==> config.mk <==
export PLATFORM = ihp-sg13g2
export DESIGN_NAME = pwm_capture
export DESIGN_NICKNAME = d
export VERILOG_FILES = /design/src/rtl/pwm_capture.sv
export SDC_FILE = /design/constraint.sdc
export NUM_CORES = 1
export LEC_CHECK = 0
export BUFFER_PORTS_ARGS = -buffer_cell sg13g2_buf_1
export CAP_MARGIN = 25
export CORE_ASPECT_RATIO = 0.75
export CORE_MARGIN = 20
export CORE_UTILIZATION = 43
export CTS_CLUSTER_DIAMETER = 80
export DETAILED_ROUTE_END_ITERATION = 8
export HOLD_SLACK_MARGIN = 0.06
export PLACE_DENSITY = 0.65
export SYNTH_ARGS = -nofsm -noshare
export SYNTH_HDL_FRONTEND = slang
export SYNTH_SLANG_ARGS = --single-unit
==> constraint.sdc <==
create_clock -name clk -period 2.1 [get_ports clk]
set_input_delay 0.105 -clock clk [delete_from_list [all_inputs] [get_ports clk]]
set_output_delay 0.105 -clock clk [all_outputs]
set_load 0.02 [all_outputs]
==> src/rtl/pwm_capture.sv <==
// pwm_capture
//   Input-capture block at the measuring end of the PWM path. It samples an
//   asynchronous PWM input and reports the period (rising to rising) and the
//   high time (rising to falling). Both are counted in prescaled timebase ticks.
//
// Ports
//   clk            system clock
//   rst_n          asynchronous reset, active low
//   pwm_in         asynchronous PWM input
//   capture_en     1 = measure, 0 = idle
//   capture_reset  synchronous soft reset of the measurement state
//   prescale[7:0]  timebase exponent; one tick every 2^prescale clk cycles
//   period_val     last rising-to-rising interval, in ticks
//   high_val       last rising-to-falling interval, in ticks
//   measure_valid  one-cycle pulse when period_val/high_val update
//   timeout        sticky: no rising edge within 0xFFFF ticks
//   level          synchronized pwm_in
module pwm_capture #(
  parameter int MAX_PRESCALE = 15
) (
  input  logic        clk,
  input  logic        rst_n,
  input  logic        pwm_in,
  input  logic        capture_en,
  input  logic        capture_reset,
  input  logic [7:0]  prescale,
  output logic [15:0] period_val,
  output logic [15:0] high_val,
  output logic        measure_valid,
  output logic        timeout,
  output logic        level
);

  typedef enum logic [1:0] {IDLE, ARM, MEASURE} state_t;

  localparam logic [7:0] MAX_P8 = 8'(MAX_PRESCALE);
  localparam logic [3:0] MAX_P4 = 4'(MAX_PRESCALE);

  state_t      state, state_next;
  logic        s1, s2, s3;
  logic        rise, fall;
  logic [3:0]  active_prescale;
  logic [3:0]  prescale_clamped;
  logic [15:0] pcnt;
  logic [15:0] cnt;
  logic [15:0] hcap;
  logic        fall_seen;
  logic [15:0] limit_m1;
  logic        tick;
  logic [16:0] cnt_plus;
  logic [15:0] cnt_tick;
  logic        sat_timeout;
  logic        load_prescale;

  assign rise  = s2 & ~s3;
  assign fall  = ~s2 & s3;
  assign level = s2;

  assign prescale_clamped = (prescale > MAX_P8) ? MAX_P4 : prescale[3:0];

  // Tick marks the last prescaler count of each 2^active_prescale window.
  assign limit_m1 = 16'((17'd1 << active_prescale) - 17'd1);
  assign tick     = (pcnt == limit_m1);

  // Interval including the tick of the current cycle. It saturates
  // instead of wrapping when the count is already at 0xFFFF.
  assign cnt_plus = {1'b0, cnt} + {16'd0, tick};
  assign cnt_tick = cnt_plus[16] ? 16'hFFFF : cnt_plus[15:0];

  // A rise in the same cycle as counter saturation counts as a valid measurement.
  assign sat_timeout = (state == MEASURE) && (cnt == 16'hFFFF) && tick && !rise;

  // The prescale input only takes effect at window boundaries.
  assign load_prescale = (state == IDLE) || capture_reset || rise;

  // State register
  always_ff @(posedge clk or negedge rst_n) begin
    if (!rst_n) state <= IDLE;
    else        state <= state_next;
  end

  // Next-state logic; the soft reset and the enable override the window flow
  always_comb begin
    state_next = state;
    if (capture_reset) begin
      state_next = capture_en ? ARM : IDLE;
    end else if (!capture_en) begin
      state_next = IDLE;
    end else begin
      case (state)
        IDLE:    state_next = ARM;
        ARM:     if (rise) state_next = MEASURE;
        MEASURE: if (sat_timeout) state_next = ARM;
        default: state_next = IDLE;
      endcase
    end
  end

  // Synchronizer, prescaler, interval counter and result registers
  always_ff @(posedge clk or negedge rst_n) begin
    if (!rst_n) begin
      s1              <= 1'b0;
      s2              <= 1'b0;
      s3              <= 1'b0;
      active_prescale <= 4'd0;
      pcnt            <= 16'd0;
      cnt             <= 16'd0;
      hcap            <= 16'd0;
      fall_seen       <= 1'b0;
      period_val      <= 16'd0;
      high_val        <= 16'd0;
      measure_valid   <= 1'b0;
      timeout         <= 1'b0;
    end else begin
      s1            <= pwm_in;
      s2            <= s1;
      s3            <= s2;
      measure_valid <= 1'b0;
      if (load_prescale) active_prescale <= prescale_clamped;

      if (capture_reset) begin
        pcnt       <= 16'd0;
        cnt        <= 16'd0;
        hcap       <= 16'd0;
        fall_seen  <= 1'b0;
        period_val <= 16'd0;
        high_val   <= 16'd0;
        timeout    <= 1'b0;
      end else if (!capture_en || state == IDLE) begin
        pcnt      <= 16'd0;
        cnt       <= 16'd0;
        fall_seen <= 1'b0;
        timeout   <= 1'b0;
      end else if (state == ARM) begin
        pcnt      <= 16'd0;
        cnt       <= 16'd0;
        fall_seen <= 1'b0;
      end else begin
        if (rise) begin
          period_val    <= cnt_tick;
          high_val      <= fall_seen ? hcap : cnt_tick;
          measure_valid <= 1'b1;
          pcnt          <= 16'd0;
          cnt           <= 16'd0;
          fall_seen     <= 1'b0;
        end else if (sat_timeout) begin
          timeout    <= 1'b1;
          period_val <= 16'd0;
          high_val   <= s2 ? 16'hFFFF : 16'd0;
          pcnt       <= 16'd0;
          cnt        <= 16'd0;
          fall_seen  <= 1'b0;
        end else begin
          if (fall) begin
            hcap      <= cnt_tick;
            fall_seen <= 1'b1;
          end
          if (tick) begin
            pcnt <= 16'd0;
            cnt  <= cnt + 16'd1;
          end else begin
            pcnt <= pcnt + 16'd1;
          end
        end
      end
    end
  end

endmodule

==> summary by stage, run 1 <==
Power and ir drop
The internal portion of the total power is 3.534 mW. Sequential cells account for a little under three fifths of the total power. The switching part of the total power is roughly 14%.

For this design the total switching power over the nets is roughly 0.59 mW. Per report_power, the combinational group accounts for roughly 2.0% of the total. For this design the static power due to leakage is 721.2 nW.

The completed layout was analyzed and its total power is just over 4 mW. The proportion of power drawn by the clock network is between 40% and 50%. The worst-case IR drop observed on VDD is 23.40 mV.

The power density over the cells is slightly below 400 nW/um2.

Floorplanning
The number of top-level design ports is 48. The die area is approximately 36000 um2. The core region is between 20000 and 25000 um2. Once the floorplan was initialized, standard cells occupied ~44% of the core.

The number of placement rows is 33. The floorplan step set the die height to roughly 170 um. Measured along the x axis, the die boundary spans roughly 210 um. The tapcell count is 0.

Worst setup path
The setup check on the worst reg-to-reg path leaves a slack of 0.13 ns. The launching point of the worst reg2reg path is active_prescale[2]$_DFFE_PN0P_. The worst setup path is of the reg -> reg kind. The worst path arrival time is about 2.1 ns. STA puts the critical path data required time at 2.27 ns. The critical path startpoint category is a flop. The cell count of the worst reg-to-reg path is 10. In this run the critical register-to-register path is captured at high_val[6]$_DFFE_PN0P_.

STA classifies the critical path endpoint as a flop. Along the worst path, the maximum fanout reaches 8.

Timing
Setup repair after global routing left no endpoint under its margin. The maximum operating frequency is between 500 and 600 MHz. The relative slew slack is a little over four fifths.

The share of the clock period used by the worst path is 93.90%. The number of hold violations in the final report is 0. Setup violations remaining at the end of the flow were counted as 0. The max-slew violation count came to 0.

The actual slew at the worst max-slew pin is 0.4169 ns. The max-fanout violation count is 1. For the final routed database, the setup TNS stands at 0 ns. Clock skew on the completed layout was measured at 0.01210 ns. The clock period could shrink to around 2 ns.

Clocking
The clock-pin transition on the worst setup and hold timing paths is roughly 0.030 ns. The tree is rooted in a sg13g2_buf_8. The H-tree generated during clock tree synthesis spans 4 levels. The tree built by TritonCTS fans out to 92 sinks. For the worst-skew pair, the clock arrives at the later sink with an insertion delay of 0.30 ns.

The CTS buffer count is 17. Counting along the longest clock path gives a buffer depth of 2. The clock tree from TritonCTS is built.

Placement
The total cell area at the placement stage is between 9000 and 10000 um2. The final HPWL from detailed placement is ~15000 um. Routability-driven placement finished with a final weighted congestion of 0.4833. During placement, the flow inserted port buffers numbering 47.

Synthesis
The synthesized netlist occupies a cell area of between 9000 and 10000 um2. Of the synthesized area, sequential elements account for ~48%. In this run, distinct cell masters in the synthesized netlist total 28. For this run, the number of Yosys warnings is 1. Counting every net in the synthesized netlist gives 624.

The average instance in the mapped netlist occupies about 15 um2. Of all cell types, the one taking the most synthesized area is sg13g2_dfrbpq_1. The count of mapped cells out of synthesis is roughly 600. After synthesis, the cell types taking the most area are sg13g2_dfrbpq_1 48%, sg13g2_nand2_1 5.1%, sg13g2_nor2_1 4.8%. In this run, synthesis produced a sequential element count of 92.

Of the post-synthesis cell area, the dominant cell type holds between 40 and 50%.

Route
The routed layout has 4570 vias. The detailed-route DRC error count is 0. The total length of routed wires is roughly 19000 um.

The first detailed-routing pass took 4 iterations. The DRC marker count from the first detailed-route iteration is between 300 and 400. The post-detailed-route via-to-cell ratio is roughly 6.5. The detail route stage leaves a number of antenna-violating nets equal to 0. Dividing the detail-routed wire length by the instance count gives between 20 and 30 um.

Layout
The post-route netlist has around 4.2% of its cells at a drive strength greater than 1. The final net count is 709. The finished layout cell area is approximately 11000 um2.

Relative to the synthesized area, the layout overhead comes to 12.43%. Counting the fill cells in the layout gives about 1200. The multi-input combinational cells in the finished layout cover a total of roughly 4000 um2. The number of diodes is 0. Summing all flip-flop and latch instances after layout gives 4507 um2.

Global route
Summed over all layers, the global routing overflow is 0. The initial antenna violation count is 0. The maximum number of pins on one net before global-route repair is 17. The via count of the first global-routing pass was 4658. The global-route usage over all layers is around 7%. The first global-routing pass estimated 29800 um of wire.

Hold path
The hold path depth is 4. The worst hold path endpoint is active_prescale[3]$_DFFE_PN0P_. The worst hold path belongs to the class in -> reg. The worst hold path begins at prescale[3].

Status
The run finished, with violations left. The final reports fail on max-fanout violations.

Run
Across the run, the number of max-cap violations was 0.
placed cells by master (no fill, tap or decap), drive strengths merged:
master | synthesis | routed
nand4 | 22 | 22
xnor2 | 15 | 15
a21oi | 30 | 30
nor2 | 62 | 62
o21ai | 44 | 44
nand3b | 2 | 2
nand3 | 29 | 29
a221oi | 20 | 20
dlygate4sd3 | 0 | 3
inv | 50 | 54
nand2b | 8 | 8
nor3 | 13 | 13
a22oi | 27 | 27
and2 | 8 | 8
and4 | 9 | 9
nor2b | 5 | 5
mux2 | 12 | 12
or2 | 3 | 3
xor2 | 15 | 15
dfrbpq | 92 | 92
nor4 | 9 | 9
buf | 58 | 138
a21o | 6 | 6
and3 | 6 | 6
nand2 | 66 | 66
logic make-up after synthesis:
logic type	share of synthesized area, %
DFF	47.75
xor gates and xnor gates	4.613
AOI/OAI and AO/OA	14.10
buffers and inverters	8.669
and+or+nand+nor	22.57
muxes	2.307
cells in the mapped netlist:
cell              n
sg13g2_dfrbpq_1  92
sg13g2_and3_1     6
sg13g2_nor2_1    62
sg13g2_buf_2     14
sg13g2_xnor2_1   15
sg13g2_buf_4      7
sg13g2_buf_8      3
sg13g2_a22oi_1   27
sg13g2_a221oi_1  20
sg13g2_a21oi_1   30
sg13g2_nor3_1    13
sg13g2_or2_1      3
sg13g2_and2_1     8
sg13g2_nand2b_1   8
sg13g2_o21ai_1   44
sg13g2_and4_1     9
sg13g2_xor2_1    15
sg13g2_a21o_1     6
sg13g2_nand4_1   22
sg13g2_nor4_1     6
sg13g2_buf_1     34
sg13g2_nor2b_1    5
sg13g2_nand2_1   66
sg13g2_nand3_1   29
sg13g2_mux2_1    12
sg13g2_inv_1     50
sg13g2_nand3b_1   2
sg13g2_nor4_2     3
final cells by class:
type | instances | share of cell area [%]
multi-input combinational | 411 | 38.79
timing repair buffer | 124 | 8.923
clock inverter | 4 | 0.2051
sequential | 92 | 42.46
inverter | 50 | 2.564
clock buffer | 17 | 7.060
worst max-delay path: stages, from the launching register on:
cell             delay, ns
sg13g2_dfrbpq_1       0.22
sg13g2_buf_1          0.16
sg13g2_nor3_1         0.13
sg13g2_a21oi_1        0.21
sg13g2_a22oi_1        0.21
sg13g2_nand4_1        0.22
sg13g2_nor4_2         0.18
sg13g2_buf_1          0.19
sg13g2_buf_2          0.17
sg13g2_a22oi_1        0.11
sg13g2_o21ai_1        0.06
layer usage:
layer | GRT usage [%] | vias to the layer above | routed length (um)
Metal5 | 0 | - | 50
Metal4 | 0.03766 | 2 | 602
Metal3 | 11.96 | 110 | 8787
Metal2 | 17.20 | 2117 | 9335
Metal1 | - | 2341 | -
timing repair:
action / in CTS / in global routing
endpoints found under the hold margin: 6 / 0
gates resized for setup: 0 / 5
hold buffers: 3 / 0
setup endpoints to repair: 0 / 19
setup buffers: 0 / 6
flip-flops by register name (all words and copies together) (netlist names):
| register | cells |
|---|---|
| timeout | 1 |
| active_prescale | 4 |
| fall_seen | 1 |
| high_val | 16 |
| pcnt | 16 |
| cnt | 16 |
| hcap | 16 |
| state | 2 |
| s3 | 1 |
| level | 1 |
| period_val | 16 |
| s1 | 1 |
| measure_valid | 1 |
power by group through the flow:
stage	Combinational, mW	Clock (mW)	Sequential (mW)
finish	0.0815	1.68	2.37
global route	0.0905	1.78	2.37
CTS	0.0816	1.70	2.37
detailed placement	0.0778	0	2.39
global placement	0.0756	0	2.39
floorplan	0.0400	0	2.39
worst max-delay path by stage:
stage / start / end / slack (ns) / cells past startpoint
2_1_floorplan: active_prescale[0]$_DFFE_PN0P_ / hcap[0]$_DFFE_PN0P_ / 0.40 / 14
3_3_place_gp: active_prescale[1]$_DFFE_PN0P_ / high_val[7]$_DFFE_PN0P_ / 0.15 / 11
3_5_place_dp: active_prescale[1]$_DFFE_PN0P_ / high_val[4]$_DFFE_PN0P_ / 0.12 / 11
4_1_cts: active_prescale[2]$_DFFE_PN0P_ / high_val[4]$_DFFE_PN0P_ / 0.12 / 11
5_1_grt: active_prescale[2]$_DFFE_PN0P_ / high_val[6]$_DFFE_PN0P_ / 0.004 / 12
6_report: active_prescale[2]$_DFFE_PN0P_ / high_val[6]$_DFFE_PN0P_ / 0.13 / 10
per-stage QoR:
| step | std cells | hold slack [ns] | worst slack [ns] | utilization [%] |
|---|---|---|---|---|
| after floorplan | 611 | 0.1372 | 0.3995 | - |
| after global placement | 668 | 0.1850 | 0.1501 | 45.70 |
| after detailed placement | 668 | 0.1856 | 0.1171 | 45.70 |
| after CTS | 692 | 0.06609 | 0.1160 | 49.55 |
| after global routing | 698 | 0.08467 | 0.004384 | 49.80 |
| final | 698 | 0.06375 | 0.1281 | 49.80 |
Power figures use the tool's default switching activity.
==> inputs of run 2 (changes only) <==
--- a/config.mk
+++ b/config.mk
@@ -9,11 +9,11 @@
 export CAP_MARGIN = 25
 export CORE_ASPECT_RATIO = 0.75
 export CORE_MARGIN = 20
-export CORE_UTILIZATION = 43
+export CORE_UTILIZATION = 60
 export CTS_CLUSTER_DIAMETER = 80
 export DETAILED_ROUTE_END_ITERATION = 8
 export HOLD_SLACK_MARGIN = 0.06
-export PLACE_DENSITY = 0.65
+export PLACE_DENSITY = 0.85
 export SYNTH_ARGS = -nofsm -noshare
 export SYNTH_HDL_FRONTEND = slang
 export SYNTH_SLANG_ARGS = --single-unit
==> summary by stage, run 2 (synthesized netlist as in run 1, its figures left out) <==
Status
The run finished, with violations left. The final reports fail on max-fanout violations.

Timing
The number of hold violations in the final report is 0 (unchanged). The actual slew at the worst max-slew pin is 0.5111 ns (+0.09428 ns). The aggregate negative setup slack is 0 ns (unchanged).

The maximum operating frequency is 496.2 MHz (-2.2%). The share of the clock period used by the worst path is 95.97% (+2.1 points). The final worst slack is 0.08472 ns (-0.04335 ns). The final critical path time including I/O delays and setup came to 2.015 ns (+0.04335 ns). The max-slew violation count is 0 (unchanged). The number of setup violations in the final report is 0 (unchanged).

The max-fanout violation count came to 1 (unchanged). The maximum clock skew at final layout is 0.007442 ns (-0.004655 ns). The relative slew slack was 79.61% (-3.8 points). Setup repair after global routing left no endpoint under its margin.

Worst setup path
The highest-delay cell along the critical path is sg13g2_dfrbpq_1. The largest stage delay on the critical path was 0.24 ns (+0.02 ns). The register-to-register setup slack is 0.08 ns (-0.04 ns).

The critical path is of the reg -> reg type. The critical path goes through buf_2 > nor2_1 > nor3_1 > o21ai_1 > buf_1 > buf_1 > a221oi_1 > nand4_1 > mux2_2 > a21oi_1 > o21ai_1. The required time of the critical path was 2.23 ns (-0.04 ns). The critical-path maximum fanout is 8 (unchanged). The worst path arrival time came to 2.15 ns (about the same). The critical path startpoint category is a flop. The worst setup path is captured at a flop.

Floorplanning
The starting density of the core came to 61.73% (+17 points). The chip width came to 184.8 um (-12%). The y dimension of the die is 148.6 um (-12%).

The tapcell count was 0 (unchanged). The placeable core area is 15290 um2 (-28%). The number of top-level design ports is 48 (unchanged).

The die area was 27470 um2 (-23%). The number of placement rows came to 28 (-15%).

Power and ir drop
The cell-internal power came to 3.539 mW (+0.13%). The proportion of power drawn by the clock network was 40.6% (about the same). The switching part of the total power is 14.50% (+0.11 points). The total net switching power is 0.6000 mW (+1.1%).

The maximum vdd drop is 12.10 mV (-48%). The share of power burned in registers is 57.3% (about the same). The share of power burned in combinational logic is 2.1% (about the same).

The reported leakage power was 358.5 nW (-50%). The power density over the cells came to 386.3 nW/um2 (-0.70%).

Layout
The growth of design area from synthesis to finish is 13.51%. In the layout the commonest cells are 106 x sg13g2_buf_1, 89 x sg13g2_dfrbpq_1, 65 x sg13g2_nand2_1. The commonest non-fill, non-tap cell in the layout is sg13g2_buf_1. The number of cells in the finished layout apart from fillers is 702 (+0.57%). The area used by multi-input combinational logic is 4126 um2 (+0.22%). The filler cell count in the final layout is 655 (-47%). The number of diodes is 0 (unchanged). The register area is 4512 um2 (+0.12%). The final net count is 713 (+0.56%). The finished layout cell area is 10720 um2 (+0.96%).

The proportion of layout cells with a drive suffix above 1 is 6.410% (+2.3 points).

Clocking
The TritonCTS sink count is 92 (unchanged). The H-tree depth is 4 (unchanged). The number of buffers between clock root and the deepest sink is 2 (unchanged).

The source-to-sink clock delay at the later pin of the worst-skew pair is 0.30 ns (about the same). CTS placed an instance of sg13g2_buf_8 at the clock tree root. The CTS buffer count is 17 (unchanged). TritonCTS built the clock tree. The clock-pin transition on the worst setup and hold timing paths is 0.03 ns (about the same).

Global route
The maximum number of pins on one net before global-route repair is 17 (unchanged). The via count of the first global-routing pass is 4653 (-0.11%). The global-route wire length before repair is 30460 um (+2.2%). The global-route usage over all layers was 9.579% (+2.4 points). The initial antenna violation count is 0 (unchanged). The leftover overflow at the end of global routing is 0 (unchanged).

Route
The antenna violation net count after detailed routing is 0 (unchanged). The total routed wire length on the Metal2 layer is 9671 um (+3.6%). The final routed wire length divided by cell count is 28.12 um (+4.5%).

The total number of vias came to 4961 (+8.6%). The number of optimization iterations in the first detailed-route pass is 5 (+1). The detailed-route DRC error count was 0 (unchanged). The routed wire length on Metal3 is 8414 um (-4.2%). The total length of routed wires is 19740 um (+5.1%).

The post-detailed-route via-to-cell ratio is 7.067 (+7.9%). The DRC marker count from the first detailed-route iteration was 447 (+41%). The highest metal layer carrying signal wires in the routed design is Metal5. The detailed-routed wire length on Metal4 is 1596 um (+170%).

Placement
The last weighted congestion value of the routability-driven placer is 0.4879 (+0.95%). The post-placement setup slack is 0.05406 ns (-0.06302 ns). The final HPWL from detailed placement is 14310 um (-1.9%).

The number of cells after detailed placement came to 666 (-0.30%). The total cell area at the placement stage came to 9734 um2 (about the same). The port buffer count is 47 (unchanged).

Run
The max-cap check violation count is 0 (unchanged).

Hold path
The worst hold-check path type is in -> reg.
run 2: cell count changes in the layout (fill, tap and decap cells not counted), moves of 2 or more:
| cell | before | now |
|---|---|---|
| sg13g2_dfrbpq_1 | 92 | 89 |
| sg13g2_dfrbpq_2 | 0 | 3 |
| sg13g2_buf_2 | 7 | 14 |
| sg13g2_buf_1 | 113 | 106 |
| sg13g2_dlygate4sd3_1 | 3 | 6 |
| sg13g2_and4_1 | 9 | 7 |
| sg13g2_and4_2 | 0 | 2 |
run 2: final cells by class:
| type | count | share of cell area, % |
|---|---|---|
| timing repair buffer | 128 | 9.634 |
| clock inverter | 4 | 0.2032 |
| multi-input combinational | 411 | 38.50 |
| inverter | 50 | 2.557 |
| sequential | 92 | 42.11 |
| clock buffer | 17 | 6.993 |
run 2: what timing repair did:
action | CTS | global route
endpoints found under the hold margin | 9 | 0
setup buffers | 1 | 8
cloned | 0 | 0
endpoints found under the setup margin | 1 | 21
resized for setup | 1 | 21
pin swaps | 0 | 8
hold buffers | 6 | 0
run 2: power by group through the flow:
stage | Clock (mW) | Combinational (mW) | Sequential (mW)
2_1_floorplan | 0 | 0.0400 | 2.39
3_5_place_dp | 0 | 0.0786 | 2.39
3_3_place_gp | 0 | 0.0756 | 2.39
4_1_cts | 1.69 | 0.0864 | 2.37
5_1_grt | 1.74 | 0.0959 | 2.37
6_report | 1.68 | 0.0881 | 2.37
run 2: path summary, 6_finish.rpt:
| kind | startpoint | endpoint | cells past startpoint |
|---|---|---|---|
| max in group asynchronous | rst_n | pcnt[9]$_DFF_PN0_ | 4 |
| setup reg to reg | active_prescale[2]$_DFFE_PN0P_ | high_val[4]$_DFFE_PN0P_ | 11 |
| hold reg to reg | s1$_DFF_PN0_ | level$_DFF_PN0_ | 0 |
| setup / recovery | active_prescale[2]$_DFFE_PN0P_ | high_val[4]$_DFFE_PN0P_ | 11 |
| hold / removal | prescale[3] | active_prescale[3]$_DFFE_PN0P_ | 4 |
| min in group asynchronous | rst_n | period_val[6]$_DFFE_PN0P_ | 1 |
run 2: through the flow:
| step | hold slack [ns] | util, % | total power, mW |
|---|---|---|---|
| 6_report | 0.09059 | 70.08 | 4.139 |
| 5_1_grt | 0.09539 | 70.08 | 4.210 |
| 4_1_cts | 0.07201 | 69.40 | 4.147 |
| 3_5_place_dp | 0.1842 | 63.66 | 2.470 |
| 3_3_place_gp | 0.1847 | 63.66 | 2.467 |
| 2_1_floorplan | 0.1372 | - | 2.429 |
run 2: critical path: cells and delay by family, from the launching register on:
kind	cells	cell delay [ns]
multiplexers	1	0.22
flip-flops	1	0.24
AO/OA/AOI/OAI	4	0.55
AND/OR/NAND/NOR	3	0.41
buffers and inverters	3	0.46
run 2: layer usage:
metal   up-vias  global-route usage, %
Metal4       12                 0.4008
Metal2     2315                  25.03
Metal5        -                      0
Metal3      286                  14.25
Metal1     2348                      -
